<file path="config.mk">
export PLATFORM = asap7
export DESIGN_NAME = seg_scan_flat
export DESIGN_NICKNAME = d
export VERILOG_FILES = /design/src/rtl/seg_scan_pkg.sv /design/src/rtl/seg_scan_if.sv /design/src/rtl/seg_scan_bcd_to_seg.sv /design/src/rtl/seg_scan.sv /design/src/flat_wrapper.sv
export SDC_FILE = /design/constraint.sdc
export NUM_CORES = 1
export LEC_CHECK = 0
export ABC_AREA = 1
export ABC_CLOCK_PERIOD_IN_PS = 200
export BUFFER_PORTS_ARGS = -buffer_cell BUFx2_ASAP7_75t_R
export CAP_MARGIN = 20
export CORE_MARGIN = 1
export CORE_UTILIZATION = 54
export CORNER = BC
export CTS_BUF_LIST = BUFx4_ASAP7_75t_R
export CTS_CLUSTER_SIZE = 28
export DETAILED_ROUTE_END_ITERATION = 12
export PLACE_DENSITY = 0.89
export SYNTH_ARGS = -nofsm -noshare
export SYNTH_HDL_FRONTEND = slang
export SYNTH_SLANG_ARGS = --single-unit
</file>
<file path="constraint.sdc">
# times in ps, capacitances in fF
create_clock -name CP -period 200 [get_ports CP]
set_input_delay 30 -clock CP [delete_from_list [all_inputs] [get_ports CP]]
set_output_delay 30 -clock CP [all_outputs]
set_load 2 [all_outputs]
</file>
<file path="src/rtl/seg_scan_pkg.sv">
// Shared constants and types for the seven-segment scan driver and its decoder.
// Segment patterns are {g,f,e,d,c,b,a}, active-high.
package seg_scan_pkg;

    localparam int NUM_DIGITS = 8;
    localparam int IDX_W      = $clog2(NUM_DIGITS);
    localparam int CODE_W     = 4;
    localparam int GUARD_W    = 8;

    typedef logic [CODE_W-1:0] code_t;
    typedef logic [6:0]        seg_t;

    localparam code_t CODE_DASH  = 4'hA;
    localparam code_t CODE_BLANK = 4'hF;

    localparam seg_t SEG_0     = 7'h3F;
    localparam seg_t SEG_1     = 7'h06;
    localparam seg_t SEG_2     = 7'h5B;
    localparam seg_t SEG_3     = 7'h4F;
    localparam seg_t SEG_4     = 7'h66;
    localparam seg_t SEG_5     = 7'h6D;
    localparam seg_t SEG_6     = 7'h7D;
    localparam seg_t SEG_7     = 7'h07;
    localparam seg_t SEG_8     = 7'h7F;
    localparam seg_t SEG_9     = 7'h6F;
    localparam seg_t SEG_DASH  = 7'h40;
    localparam seg_t SEG_BLANK = 7'h00;

    // Why the current slot is (or is not) dark.
    typedef enum logic [1:0] {
        DISP_LIT   = 2'd0,
        DISP_GUARD = 2'd1,
        DISP_BLINK = 2'd2
    } disp_mode_t;

endpackage

</file>
<file path="src/rtl/seg_scan_if.sv">
// Bundle between the timekeeping logic (master) and the display scanner (slave).
interface seg_scan_if;
    import seg_scan_pkg::*;

    logic                         scan_tick;
    logic                         blink_tick;
    logic [CODE_W*NUM_DIGITS-1:0] digits;
    logic [NUM_DIGITS-1:0]        dp_mask;
    logic [NUM_DIGITS-1:0]        blink_mask;
    logic [NUM_DIGITS-1:0]        select_light;
    logic [7:0]                   display_char;

    modport master (
        output scan_tick, blink_tick, digits, dp_mask, blink_mask,
        input  select_light, display_char
    );

    modport slave (
        input  scan_tick, blink_tick, digits, dp_mask, blink_mask,
        output select_light, display_char
    );

endinterface

</file>
<file path="src/rtl/seg_scan_bcd_to_seg.sv">
// Combinational digit-code to seven-segment decoder; codes B..F render blank.
module bcd_to_seg
    import seg_scan_pkg::*;
(
    input  code_t code,
    output seg_t  seg
);

    always_comb begin
        seg = SEG_BLANK;
        case (code)
            4'h0:       seg = SEG_0;
            4'h1:       seg = SEG_1;
            4'h2:       seg = SEG_2;
            4'h3:       seg = SEG_3;
            4'h4:       seg = SEG_4;
            4'h5:       seg = SEG_5;
            4'h6:       seg = SEG_6;
            4'h7:       seg = SEG_7;
            4'h8:       seg = SEG_8;
            4'h9:       seg = SEG_9;
            CODE_DASH:  seg = SEG_DASH;
            default:    seg = SEG_BLANK;
        endcase
    end

endmodule

</file>
<file path="src/rtl/seg_scan.sv">
// Eight-digit multiplexed seven-segment driver with blink mask and anti-ghost guard.
// Digit data is captured once per frame so a whole scan shows one coherent value.
module seg_scan
    import seg_scan_pkg::*;
#(
    parameter int GUARD_CYCLES = 4
)(
    input  logic      CP,
    input  logic      _CR,
    seg_scan_if.slave bus
);

    localparam logic [GUARD_W-1:0] GUARD_INIT = GUARD_W'(GUARD_CYCLES);
    localparam logic [IDX_W-1:0]   LAST_IDX   = IDX_W'(NUM_DIGITS - 1);

    logic [IDX_W-1:0]             idx_reg, idx_next;
    logic [GUARD_W-1:0]           guard_reg, guard_next;
    logic                         phase_reg, phase_next;
    logic [CODE_W*NUM_DIGITS-1:0] digits_q_reg, digits_q_next;
    logic [NUM_DIGITS-1:0]        dp_q_reg, dp_q_next;
    logic [NUM_DIGITS-1:0]        blink_q_reg, blink_q_next;
    logic [NUM_DIGITS-1:0]        select_reg, select_next;
    logic [7:0]                   char_reg, char_next;

    code_t                 digit_code [NUM_DIGITS];
    logic [NUM_DIGITS-1:0] select_lit;
    code_t                 cur_code;
    seg_t                  cur_seg;
    logic                  frame_end;
    disp_mode_t            mode;

    // Per-digit views of the snapshot and the one-hot enable for the current slot.
    generate
        for (genvar gi = 0; gi < NUM_DIGITS; gi++) begin : g_digit
            assign digit_code[gi] = digits_q_reg[CODE_W*gi +: CODE_W];
            assign select_lit[gi] = (idx_reg == IDX_W'(gi));
        end
    endgenerate

    assign cur_code  = digit_code[idx_reg];
    assign frame_end = bus.scan_tick && (idx_reg == LAST_IDX);

    bcd_to_seg u_dec (
        .code (cur_code),
        .seg  (cur_seg)
    );

    // Scan index, guard countdown, blink phase and frame snapshot.
    always_comb begin
        idx_next      = idx_reg;
        guard_next    = guard_reg;
        phase_next    = phase_reg;
        digits_q_next = digits_q_reg;
        dp_q_next     = dp_q_reg;
        blink_q_next  = blink_q_reg;

        if (bus.scan_tick) begin
            idx_next   = idx_reg + 1'b1;
            guard_next = GUARD_INIT;
        end else if (guard_reg != '0) begin
            guard_next = guard_reg - 1'b1;
        end

        if (bus.blink_tick) begin
            phase_next = ~phase_reg;
        end

        if (frame_end) begin
            digits_q_next = bus.digits;
            dp_q_next     = bus.dp_mask;
            blink_q_next  = bus.blink_mask;
        end
    end

    // Output decision uses pre-edge state, so a new digit only shows after the guard drains.
    always_comb begin
        mode = DISP_LIT;
        if (guard_reg != '0) begin
            mode = DISP_GUARD;
        end else if (phase_reg && blink_q_reg[idx_reg]) begin
            mode = DISP_BLINK;
        end
    end

    always_comb begin
        select_next = '0;
        char_next   = '0;
        case (mode)
            DISP_LIT: begin
                select_next = select_lit;
                char_next   = {dp_q_reg[idx_reg], cur_seg};
            end
            default: begin
                select_next = '0;
                char_next   = '0;
            end
        endcase
    end

    always_ff @(posedge CP or negedge _CR) begin
        if (!_CR) begin
            idx_reg      <= '0;
            guard_reg    <= '0;
            phase_reg    <= 1'b0;
            digits_q_reg <= '0;
            dp_q_reg     <= '0;
            blink_q_reg  <= '0;
            select_reg   <= '0;
            char_reg     <= '0;
        end else begin
            idx_reg      <= idx_next;
            guard_reg    <= guard_next;
            phase_reg    <= phase_next;
            digits_q_reg <= digits_q_next;
            dp_q_reg     <= dp_q_next;
            blink_q_reg  <= blink_q_next;
            select_reg   <= select_next;
            char_reg     <= char_next;
        end
    end

    assign bus.select_light = select_reg;
    assign bus.display_char = char_reg;

endmodule
</file>
<file path="src/flat_wrapper.sv">
// flat-port wrapper written by rule: the top's interface ports become plain ports
module seg_scan_flat import seg_scan_pkg::*;
#(
    parameter int GUARD_CYCLES = 4
)
  (CP, _CR, bus_scan_tick, bus_blink_tick, bus_digits, bus_dp_mask, bus_blink_mask, bus_select_light, bus_display_char);
  seg_scan_if bus_i ();
  input  logic CP;
  input  logic _CR;
  input wire logic [$bits(bus_i.scan_tick)-1:0] bus_scan_tick;
  input wire logic [$bits(bus_i.blink_tick)-1:0] bus_blink_tick;
  input wire logic [$bits(bus_i.digits)-1:0] bus_digits;
  input wire logic [$bits(bus_i.dp_mask)-1:0] bus_dp_mask;
  input wire logic [$bits(bus_i.blink_mask)-1:0] bus_blink_mask;
  output wire logic [$bits(bus_i.select_light)-1:0] bus_select_light;
  output wire logic [$bits(bus_i.display_char)-1:0] bus_display_char;
  assign bus_i.scan_tick = bus_scan_tick;
  assign bus_i.blink_tick = bus_blink_tick;
  assign bus_i.digits = bus_digits;
  assign bus_i.dp_mask = bus_dp_mask;
  assign bus_i.blink_mask = bus_blink_mask;
  assign bus_select_light = bus_i.select_light;
  assign bus_display_char = bus_i.display_char;
  seg_scan #(.GUARD_CYCLES(GUARD_CYCLES)) u_core (.CP(CP), ._CR(_CR), .bus(bus_i));
endmodule
</file>
==> results of run 1 <==
[per-layer routing]
layer,routed length (um),GRT usage [%],share of wire (%),up-vias
M1,-,-,-,1736
M2,377,20.2,32,2340
M3,612,20.0,53,265
M4,136,3.75,12,38
M5,37,2.72,3.2,0
M6,0,0,0,0
M7,0,0,0,-
[repair_timing]
| item | in CTS | in global routing |
|---|---|---|
| gates cloned | 0 | 6 |
| pin swaps | 17 | 6 |
| hold endpoints to repair | 73 | 0 |
| setup endpoints to repair | 47 | 60 |
| hold buffers | 51 | 0 |
| setup buffers | 6 | 4 |
| gates resized for setup | 13 | 15 |
[Yosys cell counts]
cell type,number,area share (%)
AND2x2,2,0.29
AND2x4,1,0.24
AND3x1,15,2.2
AND4x1,1,0.17
AO21x1,52,7.6
AO221x1,1,0.24
AO22x1,2,0.44
AOI211x1,1,0.29
AOI21x1,30,5.9
BUFx2,11,1.3
BUFx3,5,0.73
BUFx4f,1,0.20
BUFx6f,3,0.73
DFFASRHQNx1,76,48
INVx1,61,4.5
INVx2,3,0.29
INVx3,1,0.12
NAND2x1,41,6.0
NAND2x2,2,0.49
NAND3x1,2,0.54
NOR2x1,78,11
NOR2x2,1,0.24
NOR3x1,2,0.54
OA21x2,3,0.51
OAI21x1,21,4.1
OR2x2,6,0.88
TIEHIx1,1,0.073
XNOR2x2,4,1.1
XOR2x2,2,0.54
[worst max-delay path, stage by stage, from the launching register on]
cell         delay (ps)
DFFASRHQNx1          48
BUFx10               26
OR2x2                25
AOI21x1              10
OAI21x1              11
NAND2x2              14
INVx2                11
AOI21x1              17
NAND2x1              13
NAND2x1              11
[power by group through the flow]
stage | Combinational, mW | Sequential, mW | Clock (mW)
finish | 2.18 | 1.11 | 0.337
global route | 2.27 | 1.13 | 0.358
CTS | 2.11 | 1.11 | 0.340
detailed placement | 1.97 | 1.12 | 0
global placement | 1.94 | 1.11 | 0
floorplan | 1.63 | 1.09 | 0
[through the flow]
step	cell area [sq um]	total power, mW	utilization [%]	std cells	setup WS (ps)
after floorplan	63.2	2.72	-	504	-2.19
after global placement	72.1	3.05	67.1	663	-8.07
after detailed placement	72.1	3.09	67.1	663	-11.6
after CTS	78.4	3.56	72.9	736	-5.51
after global routing	80.2	3.76	74.7	746	-12.8
final	80.2	3.63	74.7	746	-11.4
[kinds of logic after synthesis]
family / count (synthesis)
AOI/OAI and AO/OA: 110
xor gates and xnor gates: 6
buffers and inverters: 85
DFF: 76
other: 1
and+or+nand+nor: 151
[final cells by class]
cell class | count | area [sq um]
Sequential cell | 76 | 28.8
Clock buffer | 12 | 1.22
Multi-Input combinational cell | 267 | 26.5
Tie cell | 76 | 3.32
Tap cell | 76 | 2.22
Inverter | 65 | 2.97
Clock inverter | 4 | 0.233
Fill cell | 452 | 27.2
Timing Repair Buffer | 170 | 15.0
[how the worst min path moves through the flow]
stage	startpoint	endpoint	slack, ps
6_report	_CR	u_core.guard_reg[7]$_DFFE_PN0P_	3
3_3_place_gp	_CR	u_core.guard_reg[7]$_DFFE_PN0P_	42
3_5_place_dp	_CR	u_core.guard_reg[7]$_DFFE_PN0P_	43
5_1_grt	_CR	u_core.guard_reg[7]$_DFFE_PN0P_	0.7
4_1_cts	_CR	u_core.guard_reg[7]$_DFFE_PN0P_	4
2_1_floorplan	_CR	u_core.blink_q_reg[0]$_DFFE_PN0P_	13
==> results.txt, run 1 <==
The number of antenna cells inserted came out at 0. The final-report hold violation count came to 0. The largest family of logic cells by synthesized area is simple AND/OR/NAND/NOR gates. The maximum vdd drop is 0.0156 V.

The worst path required time is 233 ps. The number of buffers added on ports came out at 67. Summed over all layers, the global routing overflow is 0. The height of the die came out at 12.5 um. In this run the remaining antenna-violating nets after routing total 0.

The number of vias per cell is 5.87. The number of synthesis warnings came out at 1. The worst pin sits at a relative slew slack of 72.1%. The largest fanout of any net on the critical path came out at 29.

The number of global-route vias before repair came out at 4,304. The sum of net half-perimeters after detailed placement is 817 um. Setup repair after global routing could not meet its margin everywhere. The synthesized netlist contains 29 unique library cells. Leaving out fill and tap cells, the most frequent cell in the layout is BUFx2. Power spread over the standard cell area amounts to 45,200 nW/um^2. The core region is 107 sq um.

The average instance area after synthesis came out at 0.139 sq um. From synthesis to final layout, the design area changed by 34.5%. The pin slew with the least headroom to its limit came out at 89.3 ps. Combinational cells account for 60.2% of the total power. After the last flow step, the layout net total stands at 717.

The synthesized-area fraction occupied by and/or/nand/nor cells is 23.0%. The length of the first detailed-routing pass in iterations came out at 4. The launching element of the worst setup path is u_core.idx_reg[0]$_DFFE_PN0P_. The post-synthesis compound-gate area fraction came out at 19.1%. The clock transition at the registers of the reported paths is 18 ps.

The count of mapped cells out of synthesis came out at 429. For this run, the top clock speed supported by timing is 4730 MHz. The number of buffers created by CTS is 9.

The switching power summed over all nets came out at 1.57 mW. Data arrives at the worst endpoint at 244 ps. The class of the most critical setup path is flip-flop to flip-flop.

The total number of clock tree sinks is 76. The effective utilization at floorplan is 55.5%. The switching portion of total power came out at 43.3%. Setup total negative slack on the finished layout was measured at -107 ps.

The worst-case register-to-register setup slack is -11 ps. The worst reg-to-reg path cell count came out at 9. The number of flip-flops and latches in the synthesized netlist came out at 76. The hold slack came out at 3.38 ps.

The element type at the critical path start is a flip-flop. The portion of the post-synthesis area used by sequential elements came out at 48.3%. The wire length of the first global-routing pass is 1910 um.

The largest net degree at the start of global routing came out at 36. The destination of the worst register-to-register timing path is u_core.bus.display_char[6]$_DFF_PN0_. The final worst-path cycle share came out at 106%. For this design the static power due to leakage is 39.8 nW.

Summing the areas of all xor and xnor instances in the mapped netlist gives 1.61% of the synthesized area. Sequential cells burn 30.5% of the power. Across the run, the number of max-cap violations was 0. The synthesized area is 59.7 sq um. The arithmetic-cell share of the synthesized area counting full adders, half adders and majority gates is 0%. The internal portion of total power came out at 2.06 mW. Of the total power, the clock network draws 9.3%. The total wire length after detailed routing is 1160 um. The global routing usage summed across all routing layers came out at 9.52%. The number of DRC markers after the initial detailed-route iteration is 90. The number of setup violations in the final report came out at 29.

The share of cells above drive strength 1 is 33.0%. The total count of max-transition violations in the final report was 0. After detailed routing, the average wire length per cell comes to 1.56 um.

The worst setup path is captured at a flip-flop. The final weighted congestion in routability-driven placement is 0.542. The startpoint identified for the worst register-to-register timing path is u_core.idx_reg[0]$_DFFE_PN0P_. The register with the most flip-flops in the layout has 32 of them. The tree is rooted in a BUFx4.

The maximum clock skew at final layout is 3.50 ps. Setup slack on the critical path of the routed design comes to -11.4 ps. The checks that failed: negative setup slack.

The total via count in the routed design is 4,379. The horizontal die dimension came out at 12.5 um. The library cells used most frequently in the layout, excluding fill and tap cells, are 119 x BUFx2, 76 x DFFASRHQNx1, 76 x TIEHIx1. After layout, the minimum clock period comes to 211 ps.

For this run, design rule violations remaining after detail routing come to 0. The run finished, with violations left. The H-tree depth reported by CTS came out at 3. The source-to-sink clock delay at the later pin of the worst-skew pair is 48 ps. The critical path ends at u_core.bus.display_char[6]$_DFF_PN0_.

The die footprint came out at 157 sq um. The CTS tree is done. The maximum count of clock buffers along a single path is 2.

The tightest min-delay check is of the input pin to asynchronous set/reset pin type. The number of core rows is 38. The I/O pin total came out at 68.
No activity file was read; power rests on OpenSTA's default activity.
==> inputs of run 2 (changes only) <==
ABC_AREA = not set   (was 1)
CORE_UTILIZATION = 53   (was 54)
==> run 2 against run 1 <==
  * The run still ends with negative setup slack unresolved
  * Count of clock-buffer cells in the layout unchanged
  * Routed wire length up 1.7%
  * Sequential power decreased by 11%
  * Setup slack got worse by 17 ps
  * Combinational power decreased by 12%
  * First-iteration DRC count rose by 12%
  * Synthesized area is 8.1% lower
  * Critical path type unchanged
  * Largest cell class unchanged
==> results.txt, run 2 <==
The run finished, with violations left. The final reports fail on negative setup slack. The H-tree depth reported by CTS is 3. The total via count in the routed design came out at 4,224. The average instance area after synthesis came out at 0.148 sq um. The maximum achievable frequency came out at 4370 MHz. Adding up every negative setup slack in the final design gives -511 ps. The time the worst path needs with I/O delays and setup came out at 229 ps. Setup repair after global routing could not meet its margin everywhere. The final-report hold violation count is 0.

The element type at the critical path end is a flip-flop. Between clock sinks in the finished design, the worst skew comes to 3.60 ps. Of all nets on the critical path, the largest fanout is 8. The wire length on M3 is 636 um. Yosys instantiated no cell more often than DFFASRHQNx1. Clock latency on the worst-skew pair, taken at its later pin, is 48 ps. The post-synthesis cell type with the largest combined area is DFFASRHQNx1. The total wire length after detailed routing came out at 1180 um. The placeable core region is 101 sq um.

The wire-length estimate of the detail-placed layout is 807 um. Of the post-synthesis cell area, the dominant cell type holds 52.5%. The top cell types in the final layout, fill and taps aside, are 98 x BUFx2, 76 x DFFASRHQNx1, 76 x TIEHIx1.

Counting the fill cells in the layout gives 451. The largest net degree at the start of global routing is 44. 68 I/O pins were placed. The count of unique library cells instantiated by Yosys came out at 27.

The max-slew headroom at the worst pin came out at 78.7%. For this run, the leading register cell type out of synthesis is DFFASRHQNx1. After layout, the worst setup slack is -28.8 ps. After synthesis, the share of flip-flops with an asynchronous set or reset is 100%.

The number of buffers created by CTS came out at 9. The first TritonRoute pass finished after 4 iterations. In this run the clock root is driven by a BUFx4. Routability-driven placement finished with a final weighted congestion of 0.575. The total count of max-transition violations in the final report came out at 0. The count of buffers added on input and output ports is 67. The first global-routing pass estimated 1810 um of wire. The count of mapped cells out of synthesis is 370. The global routing usage summed across all routing layers came out at 9.41%. The worst setup path is of the flip-flop to flip-flop kind. STA classifies the critical path startpoint as a flip-flop.

The number of global-route vias before repair was 3,956. Max-cap violations in this run came to 0. In the final routing, the length of wire on M2 measures 379 um. The worst path uses 114% of the clock period.

The pin slew with the least headroom to its limit is 68.1 ps. The share of cells above drive strength 1 came out at 43.2%. The die footprint is 148 sq um. The post-detailed-route DRC marker count came out at 0. The number of DRC markers after the initial detailed-route iteration came out at 101. The power density over the cells came out at 43,400 nW/um^2. Sorting the synthesized cells by how often they occur yields 76 x DFFASRHQNx1, 60 x AO21x1, 43 x INVx1. The horizontal die dimension is 12.2 um. The area growth from synthesis to layout is 35.6%. The synthesized netlist occupies a cell area of 54.9 sq um. In the post-synthesis netlist, the biggest area contributors are DFFASRHQNx1 53%, AO21x1 9.6%, AND2x2 5.1%, NOR2x1 4.6%, OA21x2 4.3%. The number of antenna cells inserted came out at 0. The final net count is 648. The height of the die came out at 12.2 um. The maximum count of clock buffers along a single path is 2. Using the TritonRoute via totals, the vias-per-cell ratio works out to 6.27. The total number of clock tree sinks is 76.

After floorplanning, the core was divided into 37 placement rows. Synthesis inferred 76 register bits. The maximum vdd drop came out at 0.0138 V. The clock transition at the registers of the reported paths is 16 ps. The worst path required time is 233 ps. The utilization after layout is 73.8%.

The post-route antenna net violation count came out at 0. In this run the static leakage power is 38.5 nW. Setup violations remaining at the end of the flow were counted as 42. For this run, the number of Yosys warnings is 1. The most frequent standard cell in the layout excluding fill and tap cells is BUFx2. The portion of the post-synthesis area used by sequential elements came out at 52.5%.

TritonCTS built the clock tree. The average routed wire per standard cell is 1.76 um. The footprint of the multi-input gates is 22.5 sq um.

The effective utilization at floorplan is 54.4%. The number of flip-flops in the largest register came out at 32. The min-delay analysis places its worst path in the category input pin to asynchronous set/reset pin. The footprint of the flip-flops and latches is 28.8 sq um. Summed over all nets, wire length on M4 after detailed routing comes to 114 um. At the worst endpoint, the arrival time is 262 ps. The worst reg-to-reg path cell count is 8. The total global routing overflow came out at 0.
==> run 2: cell types whose count changed after synthesis, sizes merged, moves of 4 or more <==
cell and delta:
AND2 +30, AND4 +5, AO21 +8, AOI21 -25, INV -21, NAND2 -17
NOR2 -49, OA21 +20, OA211 +12, OAI21 -21, OR2 -4, OR3 +7
==> run 2: path summary, 6_finish.rpt <==
| kind | startpoint | to | slack [ps] |
|---|---|---|---|
| max reg2reg | u_core.idx_reg[1]$_DFFE_PN0P_ | u_core.bus.display_char[3]$_DFF_PN0_ | -29 |
| max in group asynchronous | _CR | u_core.idx_reg[2]$_DFFE_PN0P_ | 168 |
| min | _CR | u_core.dp_q_reg[2]$_DFFE_PN0P_ | 4 |
| min reg2reg | u_core.digits_q_reg[25]$_DFFE_PN0P_ | u_core.digits_q_reg[25]$_DFFE_PN0P_ | 49 |
| min in group CP | bus_digits[18] | u_core.digits_q_reg[18]$_DFFE_PN0P_ | 6 |
| max | u_core.idx_reg[1]$_DFFE_PN0P_ | u_core.bus.display_char[3]$_DFF_PN0_ | -29 |
==> run 2: kinds of logic after synthesis <==
logic type	Yosys count	share of synthesized area [%]
buffers and inverters	64	7.10
flip-flops	76	52.5
AO/OA/AOI/OAI	108	20.1
AND/OR/NAND/NOR	117	19.1
XOR/XNOR	4	1.17
other	1	0.0797
==> run 2: power breakdown <==
group          internal, mW  switching (mW)
registers             0.833           0.158
logic                  1.04           0.871
clock network         0.147           0.185
total                  2.02            1.21
==> run 2: cell type report <==
type / count / share of cell area [%]
Clock buffer: 12 / 1.65
Clock inverter: 3 / 0.235
Inverter: 44 / 2.65
Multi-Input combinational cell: 229 / 30.2
Sequential cell: 76 / 38.7
Tap cell: 74 / 2.90
Tie cell: 76 / 4.47
Timing Repair Buffer: 160 / 19.2
==> run 2: layer usage <==
layer,up-vias,track usage [%],part of all wire (%)
M6,0,0,0
M4,53,2.67,9.6
M5,0,3.79,4.6
M1,1588,-,-
M7,-,0,0
M3,307,20.2,54
M2,2276,19.5,32
==> run 2: stage by stage <==
| stage | hold slack, ps | worst slack (ps) | total power, mW | instances | area (sq um) |
|---|---|---|---|---|---|
| finish | 4.23 | -28.8 | 3.23 | 674 | 74.4 |
| global route | 3.23 | -33.0 | 3.32 | 674 | 74.4 |
| CTS | 4.97 | -23.5 | 3.09 | 665 | 72.5 |
| detailed placement | 44.9 | -22.2 | 2.69 | 613 | 67.9 |
| global placement | 44.7 | -18.9 | 2.65 | 613 | 67.9 |
| floorplan | 13.1 | -30.8 | 2.33 | 445 | 58.2 |
==> run 2: timing repair <==
item,in CTS,in global routing
gates resized for setup,8,24
cloned,1,4
setup endpoints to repair,33,58
pin swaps,7,15
setup buffers,6,6
hold buffers,30,0
endpoints found under the hold margin,46,0
==> run 2: critical path: stages (launching register included) <==
cell and delay, ps:
DFFASRHQNx1 53, BUFx6f 20, NAND2x1 7, OA211x2 26, AO21x1 19, AOI221x1 30, OR2x2 26, AO21x1 14
OA211x2 19
==> inputs of run 3 (changes only) <==
CORE_UTILIZATION = 45   (was 53)
PLACE_DENSITY = 0.79   (was 0.89)
==> run 3 against run 2 <==
  * The flow still finishes with violations (negative setup slack)
  * Sequential cell count is the same
  * Fmax up 0.59%
  * Sequential power decreased by 0.6%
  * Highest routed layer unchanged
  * Sequential share of layout area up 1.2 points
  * Count of clock-buffer cells in the layout is 1 lower
  * Global-route usage fell by 1.2 points
  * Routed wire length down 9.7%
  * Largest cell class unchanged
  * Combinational power shrank 8%
==> results.txt, run 3 (synthesized netlist as in run 2, its figures left out) <==
The min-delay analysis places its worst path in the category input pin to asynchronous set/reset pin. The post-synthesis to final-layout area growth is 31.7%. The global routing usage summed across all routing layers came out at 8.17%. On the critical path the largest part of the delay comes from compound AO/OA/AOI/OAI gates. The first TritonRoute pass finished after 4 iterations.

For this run, the post-layout net count is 633. The most frequent standard cell in the layout excluding fill and tap cells is BUFx2. Setup repair after global routing could not meet its margin everywhere.

The post-route antenna net violation count is 0. The number of buffers added on ports came out at 67. The number of maximum-capacitance violations is 0.

The placeable core region is 118 sq um. The total wire length after detailed routing came out at 1070 um. The worst path uses 114% of the clock period. The largest net degree at the start of global routing came out at 31. The number of global-route vias before repair is 3,904. The number of buffers created by CTS came out at 9. The effective utilization at floorplan came out at 46.3%.

STA classifies the critical path startpoint as a flip-flop. TritonCTS built the clock tree. After layout, the minimum clock period comes to 227 ps. The run finished, with violations left. VDD sags by at most 0.0156 V.

The I/O pin total came out at 68. STA classifies the critical path endpoint as a flip-flop. The horizontal die dimension came out at 13.0 um. The maximum clock skew at final layout came out at 3.50 ps.

After detailed routing, the number of remaining DRC violations is 0. For this run, the slowest stage of the critical path takes 55 ps. Data arrives at the worst endpoint at 261 ps. The total via count in the routed design is 3,967. The longest clock path from root to sink contains 2 buffers. The final-report hold violation count came out at 0. The library cells used most frequently in the layout, excluding fill and tap cells, are 98 x BUFx2, 76 x DFFASRHQNx1, 76 x TIEHIx1. The number of flip-flops in the largest register came out at 32.

The signal on the critical path passes through BUFx6f, NAND2x1, OA211x2, AO21x1, AOI211x1, BUFx3, AO21x1, AND2x2, OA21x2. The number of setup violations in the final report is 16. The total number of clock tree sinks is 76. The cell repeated most along the worst path is AO21x1. In the final layout, the share of cells above drive strength 1 is 41.1%. The cell leakage power is 35.8 nW. The buffer cell driving the clock tree root is BUFx4.

The cell with the largest stage delay on the worst path is DFFASRHQNx1. The clock transition at the registers of the reported paths came out at 18 ps. The number of buffers and inverters on the critical path came out at 2. The max-slew headroom at the worst pin is 74.9%. The number of filler instances in the final layout came out at 595. The height of the die came out at 13.0 um. The sum of net half-perimeters after detailed placement is 826 um. The class of the most critical setup path is flip-flop to flip-flop. Global routing finished with a remaining overflow of 0. For this run, the top clock speed supported by timing is 4400 MHz. The number of antenna cells inserted came out at 0. The wire length of the first global-routing pass is 1760 um. The final sum of negative setup slack came out at -345 ps.

The pin slew with the least headroom to its limit is 80.2 ps. The clock reaches the later pin of the worst-skew pair after 47 ps. The utilization after layout came out at 61.0%.

After layout, the worst setup slack is -27.4 ps. After detailed routing, the number of vias per cell comes to 5.96. The number of DRC markers after the initial detailed-route iteration is 115. The total count of max-transition violations in the final report came to 0. The congestion estimate from routability-driven global placement came to 0.564. The die footprint is 170 sq um. The H-tree depth reported by CTS is 3. The worst path required time came out at 233 ps. The average routed wire per standard cell came out at 1.60 um. After floorplanning, the core was divided into 40 placement rows. The checks that failed: negative setup slack.

The number of placed instances, taps included, is 611. The hold slack came out at 1.68 ps. The largest fanout of any net on the critical path is 7. The count of non-filler cells in the finished layout is 666. The power density over the cells is 42,700 nW/um^2.
[run 3: cell types whose count changed in the layout (fill, tap and decap cells not counted), moves of 2 or more]
| cell | delta |
|---|---|
| BUFx3 | -9 |
| BUFx12f | -5 |
| BUFx6f | -3 |
| INVx3 | +3 |
| BUFx4f | +2 |
| INVx2 | -2 |
[run 3: power by group]
part           switching, mW  internal (mW)  total [mW]
clock                  0.194          0.142       0.336
combinational          0.813          0.952        1.76
sequential             0.153          0.832       0.985
total                   1.16           1.93        3.09
[run 3: stage by stage]
step / total power [mW] / worst slack [ps] / instance area, sq um
finish: 3.09 / -27.4 / 72.2
CTS: 3.04 / -24.7 / 71.6
detailed placement: 2.67 / -23.7 / 67.4
global route: 3.19 / -30.6 / 72.2
floorplan: 2.33 / -30.8 / 58.2
global placement: 2.64 / -17.6 / 67.4
[run 3: layout make-up]
| cell class | instances | area [sq um] | area share (%) |
|---|---|---|---|
| Tie cell | 76 | 3.32 | 4.60 |
| Sequential cell | 76 | 28.8 | 39.9 |
| Clock inverter | 5 | 0.335 | 0.464 |
| Timing Repair Buffer | 145 | 12.0 | 16.6 |
| Multi-Input combinational cell | 229 | 22.4 | 31.0 |
| Inverter | 44 | 1.95 | 2.71 |
| Clock buffer | 11 | 1.12 | 1.55 |
| Tap cell | 80 | 2.33 | 3.23 |
[run 3: repair_timing]
action                                 4_1_cts  5_1_grt
setup buffers                                2        5
cloned                                       2        0
resized for setup                            6        6
endpoints found under the hold margin       50        0
hold buffers                                30        0
pin swaps                                   15        5
setup endpoints to repair                   16       42
[run 3: path summary, 6_finish.rpt]
check	start	to	slack, ps	cells past startpoint
worst max-delay path	u_core.idx_reg[1]$_DFFE_PN0P_	u_core.bus.display_char[1]$_DFF_PN0_	-27	9
worst min-delay path	_CR	u_core.bus.display_char[6]$_DFF_PN0_	2	2
min in group CP	bus_scan_tick	u_core.guard_reg[3]$_DFFE_PN0P_	5	3
worst min register to register	u_core.digits_q_reg[25]$_DFFE_PN0P_	u_core.digits_q_reg[25]$_DFFE_PN0P_	48	2
worst max register to register	u_core.idx_reg[1]$_DFFE_PN0P_	u_core.bus.display_char[1]$_DFF_PN0_	-27	9
max in group asynchronous	_CR	u_core.digits_q_reg[15]$_DFFE_PN0P_	136	3
[run 3: routing by layer]
metal	up-vias	wire (um)	part of all wire, %	GRT usage (%)
M7	-	0	0	0
M6	0	0	0	0
M5	0	40	3.7	2.75
M4	45	111	10	2.81
M3	242	551	52	17.2
M2	2121	364	34	17.3
M1	1559	-	-	-
